Note: the PDK is modified. The flow below ran on IHP SG13G2 with a modified .lib file, in which the cells' delays, pin capacitances and power were randomly rescaled. The results are therefore not those of the original IHP SG13G2. The other PDK files (.lef, .gds, wire RC) are unchanged.

===== config.mk =====
export PLATFORM = ihp-sg13g2
export DESIGN_NAME = move_resolver_flat
export DESIGN_NICKNAME = d
export VERILOG_FILES = /design/src/rtl/move_resolver_if.sv /design/src/rtl/move_resolver.sv /design/src/flat_wrapper.sv
export SDC_FILE = /design/constraint.sdc
export NUM_CORES = 1
export LEC_CHECK = 0
export ABC_AREA = 1
export BUFFER_PORTS_ARGS = -buffer_cell sg13g2_buf_2
export CORE_MARGIN = 22
export CORE_UTILIZATION = 34
export DETAILED_ROUTE_END_ITERATION = 10
export GPL_ROUTABILITY_DRIVEN = 0
export LIB_FILES = /design/modified/sg13g2_stdcell_typ_1p20V_25C.lib
export PLACE_DENSITY = 0.57
export SLEW_MARGIN = 20
export SYNTH_ARGS = -nofsm -noshare
export SYNTH_HDL_FRONTEND = slang
export SYNTH_SLANG_ARGS = --single-unit

===== constraint.sdc =====
create_clock -name clk -period 0.81 [get_ports clk]
set_input_delay 0 -clock clk [delete_from_list [all_inputs] [get_ports clk]]
set_output_delay 0 -clock clk [all_outputs]
set_load 0.005 [all_outputs]

===== src/rtl/move_resolver_if.sv =====
`default_nettype none
// ---------------------------------------------------------------------------
// move_resolver_if : request/result handshake bundle for move_resolver
// Revision: 1.0
// ---------------------------------------------------------------------------
interface move_resolver_if #(
  parameter int MOVE_W = 2,
  parameter int DMG_W  = 4
);
  logic              req_valid;
  logic [MOVE_W-1:0] req_move;
  logic              req_ready;
  logic              res_valid;
  logic              res_ready;
  logic [MOVE_W-1:0] res_move;
  logic [DMG_W-1:0]  res_dmg;
  logic              res_hit;
  logic              res_no_pp;
  logic              res_err;

  modport master (
    output req_valid, req_move, res_ready,
    input  req_ready, res_valid, res_move, res_dmg, res_hit, res_no_pp, res_err
  );

  modport slave (
    input  req_valid, req_move, res_ready,
    output req_ready, res_valid, res_move, res_dmg, res_hit, res_no_pp, res_err
  );
endinterface
`default_nettype wire


===== src/rtl/move_resolver.sv =====
`default_nettype none
// ---------------------------------------------------------------------------
// move_resolver : table move lookup with PP tracking and LFSR accuracy roll
// Revision: 1.0
// ---------------------------------------------------------------------------
module move_resolver #(
  parameter int                          NUM_MOVES = 4,
  parameter int                          MOVE_W    = $clog2(NUM_MOVES),
  parameter int                          DMG_W     = 4,
  parameter int                          ACC_W     = 4,
  parameter int                          PP_W      = 4,
  parameter int                          PP_INIT   = 4,
  parameter logic [NUM_MOVES*DMG_W-1:0]  DMG_TABLE = {4'd15, 4'd10, 4'd7, 4'd3},
  parameter logic [NUM_MOVES*ACC_W-1:0]  ACC_TABLE = {4'd0, 4'd10, 4'd12, 4'd15},
  parameter logic [15:0]                 LFSR_SEED = 16'hACE1
) (
  input  wire logic                      clk,
  input  wire logic                      rst_n,
  input  wire logic                      pp_reload,
  output logic [NUM_MOVES*PP_W-1:0]      pp_left,
  move_resolver_if.slave                 bus
);

  localparam logic [ACC_W-1:0] C_ACC_MAX = '1;
  localparam logic [PP_W-1:0]  C_PP_INIT = PP_W'(PP_INIT);

  typedef enum logic [1:0] {
    S_IDLE = 2'd0,
    S_ROLL = 2'd1,
    S_DONE = 2'd2
  } state_t;

  state_t                             state_q, state_d;
  logic [15:0]                        lfsr_q, lfsr_d;
  logic [NUM_MOVES-1:0][PP_W-1:0]     pp_q, pp_d;
  logic [MOVE_W-1:0]                  mv_q, mv_d;
  logic                               err_q, err_d;
  logic                               no_pp_q, no_pp_d;
  logic                               res_valid_q, res_valid_d;
  logic [MOVE_W-1:0]                  res_move_q, res_move_d;
  logic [DMG_W-1:0]                   res_dmg_q, res_dmg_d;
  logic                               res_hit_q, res_hit_d;
  logic                               res_no_pp_q, res_no_pp_d;
  logic                               res_err_q, res_err_d;

  logic                               w_accept;
  logic                               w_req_err;
  logic [MOVE_W-1:0]                  w_req_idx;
  logic [PP_W-1:0]                    w_req_pp;
  logic                               w_req_no_pp;
  logic [MOVE_W-1:0]                  w_mv_idx;
  logic [ACC_W-1:0]                   w_roll;
  logic [ACC_W-1:0]                   w_acc;
  logic [DMG_W-1:0]                   w_dmg;
  logic                               w_hit;

  assign w_accept  = bus.req_valid && (state_q == S_IDLE);
  assign w_req_err = int'(bus.req_move) >= NUM_MOVES;
  // Out-of-range moves are steered to entry 0 so no lookup ever leaves the tables.
  assign w_req_idx = w_req_err ? '0 : bus.req_move;
  // A coincident reload means the PP check sees the freshly restored value.
  assign w_req_pp    = pp_reload ? C_PP_INIT : pp_q[w_req_idx];
  assign w_req_no_pp = !w_req_err && (w_req_pp == '0);

  assign w_mv_idx = err_q ? '0 : mv_q;
  assign w_roll   = lfsr_q[ACC_W-1:0];
  assign w_acc    = ACC_TABLE[int'(w_mv_idx)*ACC_W +: ACC_W];
  assign w_dmg    = DMG_TABLE[int'(w_mv_idx)*DMG_W +: DMG_W];
  assign w_hit    = !err_q && !no_pp_q && ((w_acc == C_ACC_MAX) || (w_roll < w_acc));

  always_comb begin
    state_d     = state_q;
    lfsr_d      = {lfsr_q[0] ^ lfsr_q[2] ^ lfsr_q[3] ^ lfsr_q[5], lfsr_q[15:1]};
    pp_d        = pp_q;
    mv_d        = mv_q;
    err_d       = err_q;
    no_pp_d     = no_pp_q;
    res_valid_d = res_valid_q;
    res_move_d  = res_move_q;
    res_dmg_d   = res_dmg_q;
    res_hit_d   = res_hit_q;
    res_no_pp_d = res_no_pp_q;
    res_err_d   = res_err_q;

    if (pp_reload) begin
      pp_d = {NUM_MOVES{C_PP_INIT}};
    end

    case (state_q)
      S_IDLE: begin
        if (w_accept) begin
          mv_d    = bus.req_move;
          err_d   = w_req_err;
          no_pp_d = w_req_no_pp;
          if (!w_req_err && !w_req_no_pp) begin
            pp_d[w_req_idx] = w_req_pp - 1'b1;
          end
          state_d = S_ROLL;
        end
      end
      S_ROLL: begin
        res_move_d  = mv_q;
        res_err_d   = err_q;
        res_no_pp_d = no_pp_q;
        res_hit_d   = w_hit;
        res_dmg_d   = w_hit ? w_dmg : '0;
        res_valid_d = 1'b1;
        state_d     = S_DONE;
      end
      S_DONE: begin
        if (bus.res_ready) begin
          res_valid_d = 1'b0;
          state_d     = S_IDLE;
        end
      end
      default: state_d = S_IDLE;
    endcase
  end

  always_ff @(posedge clk or negedge rst_n) begin
    if (!rst_n) begin
      state_q     <= S_IDLE;
      lfsr_q      <= LFSR_SEED;
      pp_q        <= {NUM_MOVES{C_PP_INIT}};
      mv_q        <= '0;
      err_q       <= 1'b0;
      no_pp_q     <= 1'b0;
      res_valid_q <= 1'b0;
      res_move_q  <= '0;
      res_dmg_q   <= '0;
      res_hit_q   <= 1'b0;
      res_no_pp_q <= 1'b0;
      res_err_q   <= 1'b0;
    end else begin
      state_q     <= state_d;
      lfsr_q      <= lfsr_d;
      pp_q        <= pp_d;
      mv_q        <= mv_d;
      err_q       <= err_d;
      no_pp_q     <= no_pp_d;
      res_valid_q <= res_valid_d;
      res_move_q  <= res_move_d;
      res_dmg_q   <= res_dmg_d;
      res_hit_q   <= res_hit_d;
      res_no_pp_q <= res_no_pp_d;
      res_err_q   <= res_err_d;
    end
  end

  assign bus.req_ready = (state_q == S_IDLE);
  assign bus.res_valid = res_valid_q;
  assign bus.res_move  = res_move_q;
  assign bus.res_dmg   = res_dmg_q;
  assign bus.res_hit   = res_hit_q;
  assign bus.res_no_pp = res_no_pp_q;
  assign bus.res_err   = res_err_q;
  assign pp_left       = pp_q;

endmodule
`default_nettype wire


===== src/flat_wrapper.sv =====
// flat-port wrapper written by rule: the top's interface ports become plain ports
module move_resolver_flat 
#(
  parameter int                          NUM_MOVES = 4,
  parameter int                          MOVE_W    = $clog2(NUM_MOVES),
  parameter int                          DMG_W     = 4,
  parameter int                          ACC_W     = 4,
  parameter int                          PP_W      = 4,
  parameter int                          PP_INIT   = 4,
  parameter logic [NUM_MOVES*DMG_W-1:0]  DMG_TABLE = {4'd15, 4'd10, 4'd7, 4'd3},
  parameter logic [NUM_MOVES*ACC_W-1:0]  ACC_TABLE = {4'd0, 4'd10, 4'd12, 4'd15},
  parameter logic [15:0]                 LFSR_SEED = 16'hACE1
)
  (clk, rst_n, pp_reload, pp_left, bus_req_valid, bus_req_move, bus_res_ready, bus_req_ready, bus_res_valid, bus_res_move, bus_res_dmg, bus_res_hit, bus_res_no_pp, bus_res_err);
  move_resolver_if #(.MOVE_W(MOVE_W), .DMG_W(DMG_W)) bus_i ();
  input  wire logic clk;
  input  wire logic rst_n;
  input  wire logic pp_reload;
  output logic [NUM_MOVES*PP_W-1:0] pp_left;
  input wire logic [$bits(bus_i.req_valid)-1:0] bus_req_valid;
  input wire logic [$bits(bus_i.req_move)-1:0] bus_req_move;
  input wire logic [$bits(bus_i.res_ready)-1:0] bus_res_ready;
  output wire logic [$bits(bus_i.req_ready)-1:0] bus_req_ready;
  output wire logic [$bits(bus_i.res_valid)-1:0] bus_res_valid;
  output wire logic [$bits(bus_i.res_move)-1:0] bus_res_move;
  output wire logic [$bits(bus_i.res_dmg)-1:0] bus_res_dmg;
  output wire logic [$bits(bus_i.res_hit)-1:0] bus_res_hit;
  output wire logic [$bits(bus_i.res_no_pp)-1:0] bus_res_no_pp;
  output wire logic [$bits(bus_i.res_err)-1:0] bus_res_err;
  assign bus_i.req_valid = bus_req_valid;
  assign bus_i.req_move = bus_req_move;
  assign bus_i.res_ready = bus_res_ready;
  assign bus_req_ready = bus_i.req_ready;
  assign bus_res_valid = bus_i.res_valid;
  assign bus_res_move = bus_i.res_move;
  assign bus_res_dmg = bus_i.res_dmg;
  assign bus_res_hit = bus_i.res_hit;
  assign bus_res_no_pp = bus_i.res_no_pp;
  assign bus_res_err = bus_i.res_err;
  move_resolver #(.NUM_MOVES(NUM_MOVES), .MOVE_W(MOVE_W), .DMG_W(DMG_W), .ACC_W(ACC_W), .PP_W(PP_W), .PP_INIT(PP_INIT), .DMG_TABLE(DMG_TABLE), .ACC_TABLE(ACC_TABLE), .LFSR_SEED(LFSR_SEED)) u_core (.clk(clk), .rst_n(rst_n), .pp_reload(pp_reload), .pp_left(pp_left), .bus(bus_i));
endmodule

===== ihp-sg13g2_excerpts/config.mk =====
# From ihp-sg13g2/config.mk (excerpt)
# A value set with ?= is a default, which the design's own settings replace.
export DONT_USE_CELLS += \
sg13g2_lgcp_1 \
sg13g2_sighold \
sg13g2_slgcp_1 \
sg13g2_dfrbp_2
export MIN_ROUTING_LAYER    ?= Metal2
export MAX_ROUTING_LAYER    ?= Metal5

===== ihp-sg13g2_excerpts/tech.lef =====
# From ihp-sg13g2/lef/sg13g2_tech.lef (excerpt)
LAYER Metal2
  TYPE ROUTING ;
  DIRECTION VERTICAL ;
  PITCH 0.48 ;
  WIDTH 0.20 ;
END Metal2
LAYER Metal3
  TYPE ROUTING ;
  DIRECTION HORIZONTAL ;
  PITCH 0.42 ;
  WIDTH 0.20 ;
END Metal3
LAYER Metal4
  TYPE ROUTING ;
  DIRECTION VERTICAL ;
  PITCH 0.48 ;
  WIDTH 0.20 ;
END Metal4
LAYER Metal5
  TYPE ROUTING ;
  DIRECTION HORIZONTAL ;
  PITCH 0.42 ;
  WIDTH 0.20 ;
END Metal5
# From ihp-sg13g2/lef/sg13g2_stdcell.lef (excerpt)
SITE CoreSite
  CLASS CORE ;
  SIZE 0.48 BY 3.78 ;
END CoreSite

===== ihp-sg13g2_excerpts/setRC.tcl =====
# From ihp-sg13g2/setRC.tcl (excerpt)
# Resistance in kohm and capacitance in pF, per um of wire. Final timing uses extracted values instead.
set_layer_rc -layer Metal2 -resistance 2.53519E-03 -capacitance 1.69121E-04
set_layer_rc -layer Metal3 -resistance 1.54329E-03 -capacitance 1.82832E-04
set_layer_rc -layer Metal4 -resistance 6.31424E-04 -capacitance 1.66454E-04
set_layer_rc -layer Metal5 -resistance 6.84051E-04 -capacitance 8.57431E-05
set_wire_rc -signal -resistance 2.07259E-03 -capacitance 1.73072E-04
set_wire_rc -clock -resistance 2.48603E-03 -capacitance 1.44812E-04

===== ihp-sg13g2_excerpts/modified/cells.lib =====
/* Modified .lib (not the original IHP SG13G2 values) */
/* An excerpt, not the whole library; the values are the modified ones that the flow read. It holds,
   for a selection of cell families, the type with the most instances after synthesis of run 1. It
   also covers part of the worst setup path after synthesis of run 1. Delay tables are given for
   some arcs of that path, cut to the rows and columns near its slews and loads. Further tables are
   examples, with their first few index points only. Other cells, attributes and tables are omitted.
   */
/* /design/modified/sg13g2_stdcell_typ_1p20V_25C.lib (modified) */
library (sg13g2_stdcell_typ_1p20V_25C) {
  delay_model : table_lookup;
  capacitive_load_unit (1,pf);
  leakage_power_unit : "1pW";
  time_unit : "1ns";
  voltage_unit : "1V";
  nom_voltage : 1.2;
  power_lut_template (POWER_7x7ds1) {
    variable_1 : input_transition_time;
    variable_2 : total_output_net_capacitance;
  }
  lu_table_template (TIMING_DELAY_7x7ds1) {
    variable_1 : input_net_transition;
    variable_2 : total_output_net_capacitance;
  }
  power_lut_template (passive_POWER_7x1ds1) {
    variable_1 : input_transition_time;
  }
  cell (sg13g2_a21oi_1) {
    area : 9.072;
    cell_leakage_power : 97.3055;
    pin (Y) {
      direction : "output";
      function : "!((A1*A2)+B1)";
      timing () {
        related_pin : "A1";
        timing_sense : negative_unate;
        timing_type : combinational;
        cell_rise (TIMING_DELAY_7x7ds1) {
          index_1 ("0.0186, 0.0966, 0.174");
          index_2 ("0.001, 0.0234, 0.039");
          values ( \
            "0.0562922, 0.214444, 0.322483", \
            "0.0871774, 0.253394, 0.361943", \
            "0.104084, 0.286142, 0.396072" \
          );
        }
      }
    }
    pin (A1) {
      direction : "input";
      capacitance : 0.00235086;
    }
    pin (A2) {
      direction : "input";
      capacitance : 0.0023786;
    }
    pin (B1) {
      direction : "input";
      capacitance : 0.00224507;
    }
  }
  cell (sg13g2_buf_1) {
    area : 7.2576;
    cell_leakage_power : 80.5314;
    pin (X) {
      direction : "output";
      function : "A";
    }
    pin (A) {
      direction : "input";
      capacitance : 0.00185598;
    }
  }
  cell (sg13g2_buf_8) {
    area : 23.5872;
    pin (X) {
      direction : "output";
      function : "A";
      timing () {
        related_pin : "A";
        timing_sense : positive_unate;
        timing_type : combinational;
        cell_rise (TIMING_DELAY_7x7ds1) {
          index_1 ("0.0966, 0.174");
          index_2 ("0.001, 0.1872");
          values ( \
            "0.087121, 0.155956", \
            "0.109997, 0.180658" \
          );
        }
      }
    }
    pin (A) {
      direction : "input";
      capacitance : 0.00702394;
    }
  }
  cell (sg13g2_dfrbpq_1) {
    area : 48.9888;
    cell_leakage_power : 204.206;
    pin (Q) {
      direction : "output";
      function : "IQ";
      timing () {
        related_pin : "CLK";
        timing_sense : non_unate;
        timing_type : rising_edge;
        cell_fall (TIMING_DELAY_7x7ds1) {
          index_1 ("0.0186, 0.0966, 0.174");
          index_2 ("0.001, 0.0234, 0.039");
          values ( \
            "0.148114, 0.200753, 0.233982", \
            "0.184218, 0.236979, 0.270339", \
            "0.20849, 0.261223, 0.294546" \
          );
        }
      }
    }
    pin (CLK) {
      direction : "input";
      capacitance : 0.00246502;
      internal_power () {
        rise_power (passive_POWER_7x1ds1) {
          index_1 ("0.0186, 0.0966, 0.174");
          values ( \
            "0.020547, 0.0198285, 0.0198776" \
          );
        }
      }
    }
    pin (D) {
      direction : "input";
      capacitance : 0.00126346;
    }
    pin (RESET_B) {
      direction : "input";
      capacitance : 0.00452713;
    }
    ff (IQ,IQN) {
      clear : "RESET_B'";
      clocked_on : "CLK";
      next_state : "D";
    }
  }
  cell (sg13g2_inv_1) {
    area : 5.4432;
    cell_leakage_power : 36.5419;
    pin (Y) {
      direction : "output";
      function : "!(A)";
      timing () {
        related_pin : "A";
        timing_sense : negative_unate;
        timing_type : combinational;
        cell_rise (TIMING_DELAY_7x7ds1) {
          index_1 ("0.0186, 0.0966");
          index_2 ("0.001, 0.0234");
          values ( \
            "0.0148066, 0.0611258", \
            "0.02868, 0.0917129" \
          );
        }
      }
      internal_power () {
        related_pin : "A";
        rise_power (POWER_7x7ds1) {
          index_1 ("0.0186, 0.0966");
          index_2 ("0.001, 0.0234");
          values ( \
            "0.00224719, 0.00288974", \
            "0.00224652, 0.00253206" \
          );
        }
      }
    }
    pin (A) {
      direction : "input";
      capacitance : 0.00266673;
    }
  }
  cell (sg13g2_inv_2) {
    area : 7.2576;
    pin (Y) {
      direction : "output";
      function : "!(A)";
      timing () {
        related_pin : "A";
        timing_sense : negative_unate;
        timing_type : combinational;
        cell_fall (TIMING_DELAY_7x7ds1) {
          index_1 ("0.0186, 0.0966, 0.174");
          index_2 ("0.001, 0.0468, 0.078");
          values ( \
            "0.012458, 0.0516002, 0.0764323", \
            "0.024637, 0.0844193, 0.111629", \
            "0.0309328, 0.108857, 0.140841" \
          );
        }
      }
    }
    pin (A) {
      direction : "input";
      capacitance : 0.00527764;
    }
  }
  cell (sg13g2_nand2_1) {
    area : 7.2576;
    cell_leakage_power : 65.8089;
    pin (Y) {
      direction : "output";
      function : "!(A*B)";
      timing () {
        related_pin : "A";
        timing_sense : negative_unate;
        timing_type : combinational;
        cell_rise (TIMING_DELAY_7x7ds1) {
          index_1 ("0.0186, 0.0966, 0.174");
          index_2 ("0.001, 0.0234");
          values ( \
            "0.0279431, 0.106838", \
            "0.0537579, 0.159301", \
            "0.0666405, 0.200869" \
          );
        }
      }
    }
    pin (A) {
      direction : "input";
      capacitance : 0.00251076;
    }
    pin (B) {
      direction : "input";
      capacitance : 0.00259096;
    }
  }
  cell (sg13g2_nor2_1) {
    area : 7.2576;
    cell_leakage_power : 46.4372;
    pin (Y) {
      direction : "output";
      function : "!(A+B)";
      internal_power () {
        related_pin : "B";
        rise_power (POWER_7x7ds1) {
          index_1 ("0.0186, 0.0966");
          index_2 ("0.001, 0.0234, 0.039");
          values ( \
            "0.00251203, 0.00298187, 0.00298469", \
            "0.00241821, 0.00269703, 0.00273697" \
          );
        }
      }
    }
    pin (A) {
      direction : "input";
      capacitance : 0.00304068;
    }
    pin (B) {
      direction : "input";
      capacitance : 0.00291906;
    }
  }
  cell (sg13g2_nor2_2) {
    area : 10.8864;
    pin (Y) {
      direction : "output";
      function : "!(A+B)";
      timing () {
        related_pin : "A";
        timing_sense : negative_unate;
        timing_type : combinational;
        cell_rise (TIMING_DELAY_7x7ds1) {
          index_1 ("0.0186, 0.0966, 0.174");
          index_2 ("0.001, 0.0234");
          values ( \
            "0.029152, 0.0785902", \
            "0.0464188, 0.101305", \
            "0.0551969, 0.11894" \
          );
        }
      }
    }
    pin (A) {
      direction : "input";
      capacitance : 0.00580332;
    }
    pin (B) {
      direction : "input";
      capacitance : 0.00560432;
    }
  }
  cell (sg13g2_nor2b_1) {
    area : 9.072;
    pin (Y) {
      direction : "output";
      function : "!(A+!B_N)";
      timing () {
        related_pin : "A";
        timing_sense : negative_unate;
        timing_type : combinational;
        cell_fall (TIMING_DELAY_7x7ds1) {
          index_1 ("0.0186, 0.0966");
          index_2 ("0.001, 0.0234");
          values ( \
            "0.01618, 0.0545472", \
            "0.0318786, 0.0886431" \
          );
        }
      }
    }
    pin (A) {
      direction : "input";
      capacitance : 0.00292348;
    }
    pin (B_N) {
      direction : "input";
      capacitance : 0.00226593;
    }
  }
  cell (sg13g2_nor4_1) {
    area : 10.8864;
    pin (Y) {
      direction : "output";
      function : "!(A+B+C+D)";
      timing () {
        related_pin : "D";
        timing_sense : negative_unate;
        timing_type : combinational;
        cell_fall (TIMING_DELAY_7x7ds1) {
          index_1 ("0.0186, 0.0966");
          index_2 ("0.001, 0.0234, 0.039");
          values ( \
            "0.0188354, 0.0567832, 0.0824212", \
            "0.0378457, 0.0914144, 0.119073" \
          );
        }
      }
    }
    pin (A) {
      direction : "input";
      capacitance : 0.00298675;
    }
    pin (B) {
      direction : "input";
      capacitance : 0.003003;
    }
    pin (C) {
      direction : "input";
      capacitance : 0.00297233;
    }
    pin (D) {
      direction : "input";
      capacitance : 0.00283259;
    }
  }
  cell (sg13g2_o21ai_1) {
    area : 9.072;
    cell_leakage_power : 69.652;
    pin (Y) {
      direction : "output";
      function : "!((A1+A2)*B1)";
      timing () {
        related_pin : "A1";
        timing_sense : negative_unate;
        timing_type : combinational;
        cell_rise (TIMING_DELAY_7x7ds1) {
          index_1 ("0.0186, 0.0966");
          index_2 ("0.001, 0.0234, 0.039");
          values ( \
            "0.0701836, 0.234808, 0.347533", \
            "0.100116, 0.268834, 0.381856" \
          );
        }
      }
    }
    pin (A1) {
      direction : "input";
      capacitance : 0.00246123;
    }
    pin (A2) {
      direction : "input";
      capacitance : 0.00243864;
    }
    pin (B1) {
      direction : "input";
      capacitance : 0.00234303;
    }
  }
  cell (sg13g2_tielo) {
    area : 7.2576;
    cell_leakage_power : 48.0138;
    pin (L_LO) {
      direction : "output";
      function : "0";
    }
  }
  cell (sg13g2_xnor2_1) {
    area : 14.5152;
    cell_leakage_power : 140.232;
    pin (Y) {
      direction : "output";
      function : "!(A^B)";
      timing () {
        related_pin : "A";
        timing_sense : non_unate;
        timing_type : combinational;
        cell_rise (TIMING_DELAY_7x7ds1) {
          index_1 ("0.0186, 0.0966, 0.174");
          index_2 ("0.001, 0.0234");
          values ( \
            "0.0391652, 0.134219", \
            "0.0589952, 0.15738", \
            "0.071314, 0.177384" \
          );
        }
      }
    }
    pin (A) {
      direction : "input";
      capacitance : 0.00494718;
    }
    pin (B) {
      direction : "input";
      capacitance : 0.00447771;
    }
  }
}

The following results are with the modified .lib, not the original.
# [After elaboration in Yosys (flattened, before gate mapping)]
# Cells that the tools add are included.
[word_totals] register_bits=46 in_bits=7 wordCells=54 out_inout_bits=27
[op_classes] reduce_logical=11 n_shift=2 addsub=1 n_eq_ne=5 magnitude_cmp=3 muxes=16 bitwise_logic=3
[ops] cell="two-way mux 16 bit" count=4
[ops] cell="variable part select 16 x 5 -> 4 bit, first input constant" count=2
[ops] cell="bitwise mux 16 bit" count=1
[ops] cell="two-way mux 4 bit" count=4
[ops] cell="binary-select mux 4 bit (select 2 bit)" count=1
[ops] cell="demux 4 bit (select 2 bit)" count=1
[ops] cell="one-hot mux 2 bit (3 select lines)" count=1
[ops] cell="AND reduction 2 bit" count=3
[ops] cell="equality test 4 bit, second input constant" count=1
[ops] cell="zero test 4 bit" count=1
[ops] cell="less-than comparator 4 bit" count=1
[ops] cell="two-way mux 2 bit" count=2
[ops] cell="subtractor 4 x 1 -> 4 bit, second input constant" count=1
[ops] cell="logical AND 1 bit" count=3
[ops] cell="less-than comparator 2 x 3 -> 1 bit, second input constant" count=1
[ops] cell="XOR 1 bit" count=3
[ops] cell="equality test 2 x 1 -> 1 bit, second input constant" count=1
[ops] cell="equality test 2 bit, second input constant" count=1
[ops] cell="greater-or-equal comparator 2 x 1 -> 1 bit, second input constant" count=1
[ops] cell="zero test 2 bit" count=1
[ops] cell="!= test 2 x 1 -> 1 bit, second input constant" count=1
[ops] cell="!= test 2 bit, second input constant" count=1
[ops] cell="one-hot mux 1 bit (2 select lines)" count=1
[ops] cell="nonzero test 2 bit" count=1
[ops] cell="3 further kinds" count=3

# [Longest topological paths before layout]
# Gate-level depths: netlist of run 1.
[logic_depth] word_depth=8 ltp_mapped=16 ltp_nobuf=15

# [Worst setup path after synthesis of run 1]
# No wires, ideal clock.
[synth_path] path_type="register -> register" from="register u_core.pp_q, in the netlist u_core.pp_left[0]" to="register u_core.pp_q, in the netlist u_core.pp_left[4]" setup_slack_ps=-16 arrival_time_ps=714 synth_period_minus_slack_ps=826 stages_incl_launch_ff=13 setup_time_ps=112 cell_sequence="dfrbpq_1 inv_1 nor3_1 nor2_1 inv_1 nor2_2 nor2b_1 nor2_2 inv_2 nor3_2 buf_8 nor4_1 nor2_1"
[synth_rtl] element="start: declaration" line="move_resolver.sv:35" text="logic [NUM_MOVES-1:0][PP_W-1:0] pp_q, pp_d;"
[synth_rtl] element="start signal: assignment" line="move_resolver.sv:124" text="pp_q <= {NUM_MOVES{C_PP_INIT}};"
[synth_rtl] element="start signal: assignment" line="move_resolver.sv:137" text="pp_q <= pp_d;"

# [Use of the excerpt's cells after synthesis of run 1]
[synth_cell_usage] cell_type="nor2_1" count=78 total_area_um2=566.1
[synth_cell_usage] cell_type="inv_1" count=58 total_area_um2=315.7
[synth_cell_usage] cell_type="dfrbpq_1" count=45 total_area_um2=2204.5
[synth_cell_usage] cell_type="nor4_1" count=10 total_area_um2=108.9
[synth_cell_usage] cell_type="nor2_2" count=8 total_area_um2=87.1
[synth_cell_usage] cell_type="a21oi_1" count=6 total_area_um2=54.4
[synth_cell_usage] cell_type="nor2b_1" count=6 total_area_um2=54.4
[synth_cell_usage] cell_type="xnor2_1" count=4 total_area_um2=58.1
[synth_cell_usage] cell_type="o21ai_1" count=3 total_area_um2=27.2
[synth_cell_usage] cell_type="buf_1" count=3 total_area_um2=21.8
[synth_cell_usage] cell_type="inv_2" count=3 total_area_um2=21.8
[synth_cell_usage] cell_type="nand2_1" count=3 total_area_um2=21.8
[synth_cell_usage] cell_type="buf_8" count=1 total_area_um2=23.6
[synth_cell_usage] cell_type="tielo" count=1 total_area_um2=7.3
[synth_cell_usage] cell_type="types not in the excerpt (10)" count=33 total_area_um2=420.8
[synth_cell_usage] cell_type="total" count=262 total_area_um2=3993.3

# [Worst setup path after synthesis of run 1, arc by arc]
# No wires, ideal clock.
[synth_path_start] path_type="register -> register" launch_clk_at_ns=0.0000
[synth_arcs] cell_type="dfrbpq_1" arc="CLK to Q" edges="rise to fall" input_transition_ns=0.0000 fanout=2 load_pF=0.0076 arc_delay_ns=0.1550 t_out_ns=0.1550
[synth_arcs] cell_type="inv_1" arc="A to Y" edges="fall to rise" input_transition_ns=0.0321 fanout=2 load_pF=0.0060 arc_delay_ns=0.0281 t_out_ns=0.1832
[synth_arcs] cell_type="nor3_1" arc="C to Y" edges="rise to fall" input_transition_ns=0.0251 fanout=1 load_pF=0.0031 arc_delay_ns=0.0226 t_out_ns=0.2058
[synth_arcs] cell_type="nor2_1" arc="A to Y" edges="fall to rise" input_transition_ns=0.0191 fanout=1 load_pF=0.0027 arc_delay_ns=0.0386 t_out_ns=0.2444
[synth_arcs] cell_type="inv_1" arc="A to Y" edges="rise to fall" input_transition_ns=0.0305 fanout=1 load_pF=0.0058 arc_delay_ns=0.0252 t_out_ns=0.2696
[synth_arcs] cell_type="nor2_2" arc="A to Y" edges="fall to rise" input_transition_ns=0.0191 fanout=2 load_pF=0.0060 arc_delay_ns=0.0403 t_out_ns=0.3100
[synth_arcs] cell_type="nor2b_1" arc="A to Y" edges="rise to fall" input_transition_ns=0.0315 fanout=3 load_pF=0.0115 arc_delay_ns=0.0382 t_out_ns=0.3482
[synth_arcs] cell_type="nor2_2" arc="A to Y" edges="fall to rise" input_transition_ns=0.0360 fanout=3 load_pF=0.0129 arc_delay_ns=0.0598 t_out_ns=0.4080
[synth_arcs] cell_type="inv_2" arc="A to Y" edges="rise to fall" input_transition_ns=0.0529 fanout=1 load_pF=0.0054 arc_delay_ns=0.0224 t_out_ns=0.4304
[synth_arcs] cell_type="nor3_2" arc="C to Y" edges="fall to rise" input_transition_ns=0.0148 fanout=6 load_pF=0.0248 arc_delay_ns=0.1130 t_out_ns=0.5435
[synth_arcs] cell_type="buf_8" arc="A to X" edges="rise to rise" input_transition_ns=0.1403 fanout=10 load_pF=0.0292 arc_delay_ns=0.1106 t_out_ns=0.6541
[synth_arcs] cell_type="nor4_1" arc="D to Y" edges="rise to fall" input_transition_ns=0.0312 fanout=1 load_pF=0.0031 arc_delay_ns=0.0256 t_out_ns=0.6797
[synth_arcs] cell_type="nor2_1" arc="A to Y" edges="fall to rise" input_transition_ns=0.0271 fanout=1 load_pF=0.0012 arc_delay_ns=0.0341 t_out_ns=0.7138
[synth_path_end] arrival_time_ns=0.7138 required_ns=0.6980 setup_slack_ns=-0.0159

The following results are with the modified .lib, not the original.
==> results of run 1 <==
layout by cell type, fill, tap and decap left out, drive strengths merged, types with 3 or more instances in the layout:
cell type / Yosys / layout
buf: 8 / 132
nor2: 86 / 86
inv: 64 / 67
dfrbpq: 45 / 45
nor3: 20 / 20
nor4: 10 / 10
a21oi: 6 / 6
nor2b: 6 / 6
xnor2: 4 / 4
a22oi: 4 / 4
nand2: 4 / 4
o21ai: 3 / 3
flip-flops by register name (all words and copies together), names as in the netlist:
| name | flops |
|---|---|
| u_core.no_pp_q | 1 |
| u_core.state_q | 2 |
| u_core.mv_q | 2 |
| u_core.bus.res_valid | 1 |
| u_core.bus.res_move | 2 |
| u_core.lfsr_q | 16 |
| u_core.bus.res_dmg | 4 |
| u_core.pp_left | 16 |
| u_core.bus.res_no_pp | 1 |
stage by stage:
step	util [%]	worst slack, ns	power (W)	instance area, um2	setup TNS (ns)
detailed placement	41.3	-0.162	0.00792	4730	-2.41
global route	45.3	-0.217	0.00928	5180	-2.90
CTS	44.2	-0.0891	0.00897	5050	-1.27
floorplan	-	-0.0103	0.00728	4020	-0.0733
global placement	41.3	-0.158	0.00791	4730	-2.16
finish	45.3	-0.149	0.00897	5180	-1.71
timing repair:
| action | 4_1_cts | 5_1_grt |
|---|---|---|
| gates resized for setup | 20 | 23 |
| hold endpoints to repair | 2 | 0 |
| hold buffers | 1 | 0 |
| pin swaps | 10 | 11 |
| cloned | 0 | 0 |
| setup buffers | 12 | 6 |
| setup endpoints to repair | 17 | 18 |
metal layers:
metal   GRT usage [%]  wire length (um)  vias to the layer above
Metal5              0                 0                        -
Metal4              0                57                        0
Metal3           8.28              3590                       11
Metal2           9.84              3750                      858
Metal1              -                 -                     1074
synth_stat cells:
library cell and n:
nand2b_1 1, buf_1 3, inv_4 1, dfrbpq_1 45
nor2_1 78, a22oi_1 4, inv_1 58, buf_4 1
inv_2 3, inv_8 2, buf_16 2, o21ai_1 3
nor3_2 2, nor3_1 18, nand2_1 3, a21oi_1 6
buf_2 1, nor2b_1 6, xnor2_1 4, nand2_2 1
tielo 1, buf_8 1, nor4_1 10, nor2_2 8
logic make-up after synthesis:
| kind of cell | synth area share [%] |
|---|---|
| other cells | 0.182 |
| buf+inv | 13.6 |
| compound gates | 3.13 |
| simple gates | 26.4 |
| flops | 55.2 |
| xor+xnor | 1.45 |
final cells by class:
cell class | instances | area (um2)
Clock buffer | 9 | 131
Clock inverter | 3 | 16.3
Fill cell | 742 | 6250
Inverter | 64 | 410
Multi-Input combinational cell | 144 | 1400
Sequential cell | 45 | 2210
Tie cell | 1 | 7.26
Timing Repair Buffer | 124 | 1010
where the power goes:
group | total, W | internal (W) | switching [W]
logic | 0.00142 | 0.000749 | 0.000673
registers | 0.00656 | 0.00645 | 0.000110
clock network | 0.000987 | 0.000547 | 0.000440
final timing paths:
kind | from | endpoint | slack [ns] | depth (start not counted)
max | u_core.pp_left[0] | u_core.pp_left[11] | -0.15 | 15
min | rst_n | u_core.lfsr_q[12] | 0.009 | 1
max reg2reg | u_core.pp_left[0] | u_core.pp_left[11] | -0.15 | 15
min reg2reg | u_core.lfsr_q[6] | u_core.lfsr_q[5] | 0.19 | 0
max in group asynchronous | rst_n | u_core.pp_left[0] | 0.52 | 3
min in group clk | bus_req_valid | u_core.state_q[0] | 0.04 | 4
critical path: cells and delay by family (launching register included):
family                 cells  cell delay [ns]
buffers and inverters      6             0.26
AND/OR/NAND/NOR            9             0.42
flip-flops                 1             0.17
==> impl_summary.log, run 1 <==
INFO  metric status = finished with violations
INFO  metric failed_checks = setup timing
INFO  metric crit_type = reg -> reg
INFO  metric postRouteWirelength = 7400 um
INFO  metric critical_path.endpoint_type = register
INFO  metric setup_slack = -0.149 ns
INFO  metric ys_top_cells_by_area = dfrbpq_1 (55%), nor2_1 (14%), inv_1 (7.9%)
INFO  metric clk_transition_reported_paths = 0.04 ns
INFO  metric placement.io_buffers = 32
INFO  metric fmax = around 1.0 GHz
INFO  metric via_count = roughly 2,000
INFO  metric holdCritPathClass = in -> async
INFO  metric worst_slew_margin_rel = between 90% and 100%
INFO  metric final-instance-count-excl-fill = about 400
INFO  metric rows = 28
INFO  metric place.detailed.instances = between 300 and 400
INFO  metric worst_setup_path_start_kind = register
INFO  metric clk_latency = around 0.2 ns
INFO  metric final-max-slew-violation-count = 0
INFO  metric timing.final.crit_share = 118%
INFO  metric floorplan.tapcells = 0
INFO  metric ctsRootBufferMaster = buf_4
INFO  metric period_needed = roughly 0.96 ns
INFO  metric starting_density_of_the_core = between 30% and 40%
INFO  metric max_fanout_violation_count = 0
INFO  metric die_area = ~23,000 um2
INFO  metric synth.distinct_cells = 24
INFO  metric setup_violations = 17
INFO  metric yosys_warnings = 1
INFO  metric h-tree-depth = 3
INFO  metric cts_tree = built
INFO  metric max-vdd-ir-drop = 0.0205 V
INFO  metric die_h = ~150 um
INFO  metric number_of_clock_buffers_inserted_by_tritoncts = 9
INFO  metric synth_top_cell_area_share = a little under three fifths
INFO  metric post_route_cells_drive_above_1_share = 29.0%
INFO  metric crit_path_cell_chain = inv_2 -> nor3_2 -> nor2_2 -> inv_2 -> nor2_2 -> nor2b_2 -> nor2_2 -> inv_2 -> nor3_2 -> buf_1 -> nor3_2 -> buf_2 -> nor2b_1 -> nor2b_2 -> inv_1
INFO  metric synthCells = between 200 and 300
INFO  metric ys_ff_latch = 45
INFO  metric first_iter_violations = 75
INFO  metric timing_worst_slew_pin_value = 0.185 ns
INFO  metric routed_wire_length_per_instance = roughly 19 um
INFO  metric areaGrowthSynthToFinish = 29.8%
INFO  metric maximum_number_of_pins_on_one_net_before_global_route_repair = 9
INFO  metric grt_pass1_vias = a little over 2,000
INFO  metric top_level_ports = 34
INFO  metric post-synth-top-area-cell = dfrbpq_1
INFO  metric worst_ep_required_time = ~0.90 ns
INFO  metric synth.avg_cell_area = 15.2 um2
INFO  metric synth.net_count = approximately 270
INFO  metric critical_path.max_stage_delay = about 0.17 ns
INFO  metric p_per_area = approximately 1700 nW/um2
INFO  metric number_of_antenna_violations_at_the_first_check_in_global_routing = 0
INFO  metric dp.final_hpwl = 5600 um
INFO  metric globalRouteTotalUtil = 4.50%
INFO  metric clock_sinks = 45
INFO  metric core = between 10,000 and 15,000 um2
INFO  metric finalHoldWorstSlack = ~0.0088 ns
INFO  metric insertedDiodeCount = 0
INFO  metric first_pass_iters = 4
INFO  metric critical_path_cell_with_the_highest_stage_delay = dfrbpq_1
INFO  metric vias_per_std_cell = roughly 5.0
INFO  metric hold_violations = 0
INFO  metric finalNetCount = ~400
INFO  metric synth_sequential_area_ratio = a little under three fifths
INFO  metric grt_overflow = 0
INFO  metric post_synth_instance_area = between 3000 and 4000 um2
INFO  metric cts-root-to-sink-buffers = 2
INFO  metric drt_drc_violations_left = 0
INFO  metric max_cap_violations = 0
INFO  metric worst-endpoint-arrival = about 1.1 ns
INFO  metric peak_fanout_along_the_critical_path = 6
INFO  metric grt_pass1_wl = 11,800 um
INFO  metric dieWidth = approximately 150 um
INFO  metric skew = ~0.0044 ns
INFO  metric postRouteAntennaNets = 0
INFO  metric leakage = 321 nW
INFO  metric rsz_0062_raised_after_global_routing = yes
(Power assumes the default switching activity.)
==> run 2: changes to the inputs <==
- CELL_PAD_IN_SITES_DETAIL_PLACEMENT: default -> 0
- CELL_PAD_IN_SITES_GLOBAL_PLACEMENT: default -> 2
- CORE_UTILIZATION: 34 -> 33
- PLACE_DENSITY: 0.57 -> 0.79
The following results are with the modified .lib, not the original.
==> run 2 against run 1 <==
Against the previous run:
- the run still ends with setup timing unresolved
- utilization fell by 1.1 points
- total power rose by 0.31%
- cell area fell by 0.63%
- cell count rose by 0.77%
- fmax rose by 1.7%
- via count fell by 0.26%
- clock skew rose by 0.0033 ns
- clock-buffer cell count did not move
- hold slack improved by 0.0069 ns
- critical path type unchanged
==> impl_summary.log, run 2 (synthesis gave the netlist of run 1 again) <==
INFO  metric status = finished with violations
INFO  metric failed_checks = setup timing
INFO  metric top_level_ports = 34
INFO  metric ctsRootBufferMaster = buf_4
INFO  metric h-tree-depth = 3
INFO  metric number_of_antenna_violations_at_the_first_check_in_global_routing = 0
INFO  metric timing_worst_slew_pin_value = 0.194 ns
INFO  metric place_area = 4710 um2
INFO  metric layout.cells.most_common = buf_1
INFO  metric vias_per_std_cell = roughly 4.9
INFO  metric drt_drc_violations_left = 0
INFO  metric peak_fanout_along_the_critical_path = 6
INFO  metric comb_power_share = about 16%
INFO  metric timing.reg2reg.setup_slack = -0.13 ns
INFO  metric first_iter_violations = slightly below 100
INFO  metric cts_tree = built
INFO  metric floorplan.tapcells = 0
INFO  metric layout.cells.most_common_list = buf_1 (85), nor2_1 (72), inv_1 (54), dfrbpq_1 (43), buf_2 (40)
INFO  metric worst_slew_margin_rel = between 90 and 100%
INFO  metric period_needed = around 0.94 ns
INFO  metric finish.instance_area = between 5000 and 6000 um2
INFO  metric fmax = 1.06 GHz
INFO  metric setup_violations = 17
INFO  metric cts-root-to-sink-buffers = 2
INFO  metric place.detailed.instances = 362
INFO  metric clk_latency = roughly 0.21 ns
INFO  metric max-vdd-ir-drop = around 0.017 V
INFO  metric grt_pass1_wl = between 10,000 and 15,000 um
INFO  metric grt_pass1_vias = ~2,100
INFO  metric die_area = approximately 24,000 um2
INFO  metric critical_path.endpoint_type = register
INFO  metric p_per_area = roughly 1700 nW/um2
INFO  metric core = approximately 12,000 um2
INFO  metric max_fanout_violation_count = 0
INFO  metric timing.final.crit_share = 116%
INFO  metric finalNetCount = about 400
INFO  metric reg_to_reg_end = u_core.pp_left[13]
INFO  metric worst_setup_path_start_kind = register
INFO  metric post_route_cells_drive_above_1_share = 24.4%
INFO  metric hold_violations = 0
INFO  metric switching_share = between 10% and 20%
INFO  metric power.clock.fraction = a little under an eighth
INFO  metric dieWidth = between 150 and 200 um
INFO  metric grt_overflow = 0
INFO  metric globalRouteTotalUtil = about 4.8%
INFO  metric final-max-slew-violation-count = 0
INFO  metric power.sequential.fraction = 72.9%
INFO  metric worst-endpoint-arrival = ~1.0 ns
INFO  metric placement.io_buffers = 32
INFO  metric crit_type = reg -> reg
INFO  metric setup_slack = -0.133 ns
INFO  metric leakage = 335 nW
INFO  metric skew = approximately 0.0077 ns
INFO  metric internal-power = just under 0.008 W
INFO  metric postRouteWirelength = between 7000 and 8000 um
INFO  metric routed_wire_length_per_instance = 20.1 um
INFO  metric starting_density_of_the_core = 34.3%
INFO  metric first_pass_iters = 4
INFO  metric clock_sinks = 45
INFO  metric maximum_number_of_pins_on_one_net_before_global_route_repair = 9
INFO  metric dp.final_hpwl = slightly above 6000 um
INFO  metric rows = 28
INFO  metric worst_ep_required_time = 0.91 ns
INFO  metric r2r.worst_path.cells = 14
INFO  metric rsz_0062_raised_after_global_routing = yes
INFO  metric max_cap_violations = 0
INFO  metric final-instance-count-excl-fill = approximately 390
INFO  metric fin_setup_tns = -1.91 ns
INFO  metric postRouteAntennaNets = 0
INFO  metric number_of_clock_buffers_inserted_by_tritoncts = 9
INFO  metric clk_transition_reported_paths = approximately 0.040 ns
INFO  metric areaGrowthSynthToFinish = 28.9%
INFO  metric netSwitchingPower = approximately 0.0013 W
INFO  metric num-fill-cells = ~740
INFO  metric via_count = around 1,900
INFO  metric die_h = 154 um
INFO  metric crit-reg2reg-launch = u_core.pp_left[12]
INFO  metric holdCritPathClass = in -> async
INFO  metric insertedDiodeCount = 0
run 2: cell count changes in the layout (fill, tap and decap cells not counted), moves of 2 or more:
cell    change
buf_1       +7
buf_2       -4
nor3_1      +4
nor2_1      +2
nor3_2      -4
nor2_2      -2
inv_1       +7
inv_2       -8
run 2: final cells by class:
class                   count  area [um2]  area share, %
clock buffers               9         131           2.54
clock inverters             3        16.3          0.317
inverters                  64         401           7.79
multi-input cells         144        1380           26.7
flip-flops and latches     45        2210           42.9
tie cells                   1        7.26          0.141
repair buffers            127        1010           19.6
run 2: per-stage QoR:
step / hold slack [ns] / power, W / utilization (%) / worst slack [ns]
2_1_floorplan: 0.0804 / 0.00728 / - / -0.0103
3_3_place_gp: 0.145 / 0.00791 / 40.5 / -0.199
3_5_place_dp: 0.150 / 0.00793 / 40.5 / -0.165
4_1_cts: 0.0105 / 0.00900 / 43.3 / -0.124
5_1_grt: 0.0155 / 0.00930 / 44.3 / -0.191
6_report: 0.0157 / 0.00900 / 44.3 / -0.133
run 2: worst max-delay path by stage:
stage                            start                 end  cells past startpoint
global route        u_core.pp_left[13]      u_core.no_pp_q                     12
detailed placement     bus_req_move[1]   u_core.pp_left[4]                     12
global placement       bus_req_move[1]   u_core.pp_left[7]                     12
CTS                 u_core.pp_left[12]  u_core.pp_left[12]                     14
floorplan            u_core.pp_left[8]   u_core.pp_left[4]                     12
finish              u_core.pp_left[12]  u_core.pp_left[13]                     14
run 2: layer usage:
metal / GRT usage [%] / wire [um]
Metal2: 11.7 / 4130
Metal3: 7.98 / 3600
Metal4: 0 / 182
Metal5: 0 / 0
run 2: worst max-delay path: stages (launching register included):
cell and delay (ns):
dfrbpq_2 0.19, inv_4 0.02, nor3_2 0.02, nor2_1 0.05, inv_1 0.03, nor2_2 0.05, nor2b_2 0.03, nor2_2 0.06
inv_2 0.02, nor3_2 0.11, buf_2 0.11, nor2_2 0.05, inv_2 0.04, nor2_1 0.03, nor2_1 0.03
run 2: what timing repair did:
| item | CTS | global route |
|---|---|---|
| setup buffers | 15 | 3 |
| resized for setup | 13 | 17 |
| hold buffers | 1 | 0 |
| hold endpoints to repair | 2 | 0 |
| setup endpoints to repair | 17 | 19 |
| pin swaps | 4 | 14 |
run 2: power groups by stage:
stage	Clock (W)	Sequential (W)	Combinational (W)
after global placement	0	0.00661	0.00130
after CTS	0.00106	0.00655	0.00139
after detailed placement	0	0.00662	0.00131
after floorplan	0	0.00661	0.000661
after global routing	0.00112	0.00658	0.00160
final	0.00102	0.00656	0.00142
==> run 3: changes to the inputs <==
- SETUP_SLACK_MARGIN: default -> 0.1
The following results are with the modified .lib, not the original.
==> run 3 against run 2 <==
Against the previous run:
- fmax down 6.7%
- clock power hardly changed
- clock-buffer cell count unchanged
- hold slack improved by 0.073 ns
- combinational power up 15%
- non-clock buffer count up 7
- utilization up 1.9 points
- the flow still finishes with violations (setup timing)
- critical endpoint is now u_core.pp_left[1]
- global-route usage is 0.15 points higher
- critical path depth unchanged
- largest power group unchanged
- sequential cell count is the same
- cell area up 4.3%
==> impl_summary.log, run 3 (synthesis gave the netlist of run 1 again) <==
INFO  metric crit_start = u_core.pp_left[1]
INFO  metric first_iter_violations = 60
INFO  metric timing_worst_slew_pin_value = approximately 0.17 ns
INFO  metric maximum_number_of_pins_on_one_net_before_global_route_repair = 9
INFO  metric use_metal2 = 12.8%
INFO  metric core = between 10,000 and 15,000 um2
INFO  metric sequential_cell_area = between 2000 and 2500 um2
INFO  metric gr-usage-metal4 = 0%
INFO  metric worst_setup_path_start_kind = register
INFO  metric clock_sinks = 45
INFO  metric globalRouteTotalUtil = under 10%
INFO  metric layout.cells.most_common = buf_1
INFO  metric vias_per_std_cell = slightly below 5
INFO  metric number_of_clock_buffers_inserted_by_tritoncts = 9
INFO  metric max_cap_violations = 0
INFO  metric critical_path_cell_with_the_highest_stage_delay = dfrbpq_2
INFO  metric layout.cells.most_common_list = buf_1 (87), nor2_1 (72), inv_1 (52), dfrbpq_1 (42), buf_2 (40)
INFO  metric dpl_worst_slack = -0.191 ns
INFO  metric crit-reg2reg-launch = u_core.pp_left[1]
INFO  metric setup.worst_path.end = u_core.pp_left[1]
INFO  metric first_pass_iters = 4
INFO  metric period_needed = slightly above 1 ns
INFO  metric cp_top_family = buffers and inverters
INFO  metric cp.depth = 14
INFO  metric peak_fanout_along_the_critical_path = 2
INFO  metric dieWidth = approximately 150 um
INFO  metric worst-endpoint-arrival = 1.12 ns
INFO  metric postRouteWirelength = about 8100 um
INFO  metric failed_checks = setup timing
INFO  metric rows = 28
INFO  metric worst_ep_required_time = about 0.92 ns
INFO  metric fmax = between 0.9 and 1 GHz
INFO  metric top_level_ports = 34
INFO  metric finalHoldWorstSlack = around 0.09 ns
INFO  metric crit_path_cell_chain = inv_2 -> buf_1 -> buf_1 -> buf_1 -> buf_1 -> buf_1 -> buf_2 -> buf_1 -> buf_1 -> buf_1 -> buf_1 -> nor2_1 -> nor2_1 -> nor2_1
INFO  metric h-tree-depth = 3
INFO  metric via_count = between 1,500 and 2,000
INFO  metric post_route_cells_drive_above_1_share = between 20% and 30%
INFO  metric multiInputGateArea = between 1000 and 1500 um2
INFO  metric critPathBufInv = 11
INFO  metric skew = around 0.013 ns
INFO  metric clk_transition_reported_paths = about 0.050 ns
INFO  metric metal4_wirelength = 29 um
INFO  metric cts_tree = built
INFO  metric starting_density_of_the_core = 34.3%
INFO  metric drt_drc_violations_left = 0
INFO  metric critical_path.max_stage_delay = roughly 0.19 ns
INFO  metric grt_pass1_vias = 2,053
INFO  metric cts-root-to-sink-buffers = 2
INFO  metric routed_wire_length_per_instance = 20.3 um
INFO  metric number_of_antenna_violations_at_the_first_check_in_global_routing = 0
INFO  metric die_h = 154 um
INFO  metric timing.reg2reg.setup_slack = -0.20 ns
INFO  metric placement.io_buffers = 32
INFO  metric final-max-slew-violation-count = 0
INFO  metric dp.final_hpwl = about 6000 um
INFO  metric timing.hold.worst.start = pp_reload
INFO  metric num-fill-cells = 728
INFO  metric r2r.worst_path.cells = 14
INFO  metric holdCritPathClass = in -> reg
INFO  metric total_length_of_routed_metal3_wires = around 3600 um
INFO  metric setup_slack = -0.200 ns
INFO  metric rsz_0062_raised_after_global_routing = yes
INFO  metric final_core_utilization = a little under half
INFO  metric die_area = about 24,000 um2
INFO  metric timing.final.crit_share = 125%
INFO  metric setup_violations = 17
INFO  metric worst_slew_margin_rel = 93.1%
INFO  metric wl_metal2 = between 4000 and 5000 um
INFO  metric cell_with_the_most_instances_on_the_worst_path = buf_1
INFO  metric insertedDiodeCount = 0
INFO  metric max-vdd-ir-drop = approximately 0.014 V
INFO  metric hold_violations = 0
INFO  metric max_fanout_violation_count = 0
INFO  metric reg_to_reg_end = u_core.pp_left[1]
INFO  metric grt_use_metal3 = around 7.6%
INFO  metric finalNetCount = roughly 400
INFO  metric floorplan.tapcells = 0
INFO  metric clk_latency = around 0.21 ns
INFO  metric crit_type = reg -> reg
INFO  metric global_route.peak_usage_layer = Metal2
INFO  metric final-instance-count-excl-fill = 400
INFO  metric grt_overflow = 0
INFO  metric leakage = approximately 320 nW
INFO  metric postRouteAntennaNets = 0
INFO  metric ctsRootBufferMaster = buf_4
INFO  metric grt_pass1_wl = between 10,000 and 15,000 um
INFO  metric areaGrowthSynthToFinish = 34.5%
INFO  metric p_per_area = approximately 1700 nW/um2
INFO  metric status = finished with violations
INFO  metric critical_path.endpoint_type = register
INFO  metric place.detailed.instances = 361
## run 3: worst min-delay path by stage
| stage | to | slack [ns] | cells after the start |
|---|---|---|---|
| global route | u_core.pp_left[1] | 0.07 | 5 |
| CTS | u_core.state_q[0] | 0.03 | 4 |
| floorplan | u_core.state_q[1] | 0.08 | 1 |
| global placement | u_core.state_q[1] | 0.15 | 2 |
| detailed placement | u_core.state_q[1] | 0.15 | 2 |
| finish | u_core.pp_left[1] | 0.09 | 5 |
## run 3: per-layer routing
metal	vias to the layer above	part of all wire, %
Metal3	10	44
Metal1	1101	-
Metal5	-	0.074
Metal4	2	0.36
Metal2	825	55
## run 3: tightest hold or removal path, cell delays in order
cell and delay [ns]:
buf_2 0.07, buf_1 0.10, nor2_1 0.04, nor2_1 0.04
nor2_1 0.02
## run 3: stage by stage
stage,area (um2),TNS (ns),total power [W]
6_report,5370,-2.17,0.00922
5_1_grt,5370,-3.38,0.00955
4_1_cts,5230,-1.49,0.00911
3_5_place_dp,4700,-2.34,0.00792
3_3_place_gp,4700,-2.34,0.00790
2_1_floorplan,4020,-0.0733,0.00728
## run 3: area by class of cell
cell class,count,area share (%)
timing repair buffer,134,21.4
multi-input combinational,144,27.0
clock buffer,9,2.43
clock inverter,3,0.304
sequential,45,41.1
inverter,64,7.53
tie,1,0.135
## run 3: power breakdown
group	total, W	switching (W)	internal, W
clock network	0.00101	0.000467	0.000547
logic	0.00163	0.000729	0.000902
registers	0.00657	0.000114	0.00646
total	0.00922	0.00131	0.00791
## run 3: repair_timing
action | 4_1_cts | 5_1_grt
hold buffers | 1 | 0
pin swaps | 11 | 6
endpoints found under the setup margin | 20 | 22
setup buffers | 22 | 4
gates resized for setup | 36 | 16
endpoints found under the hold margin | 2 | 0
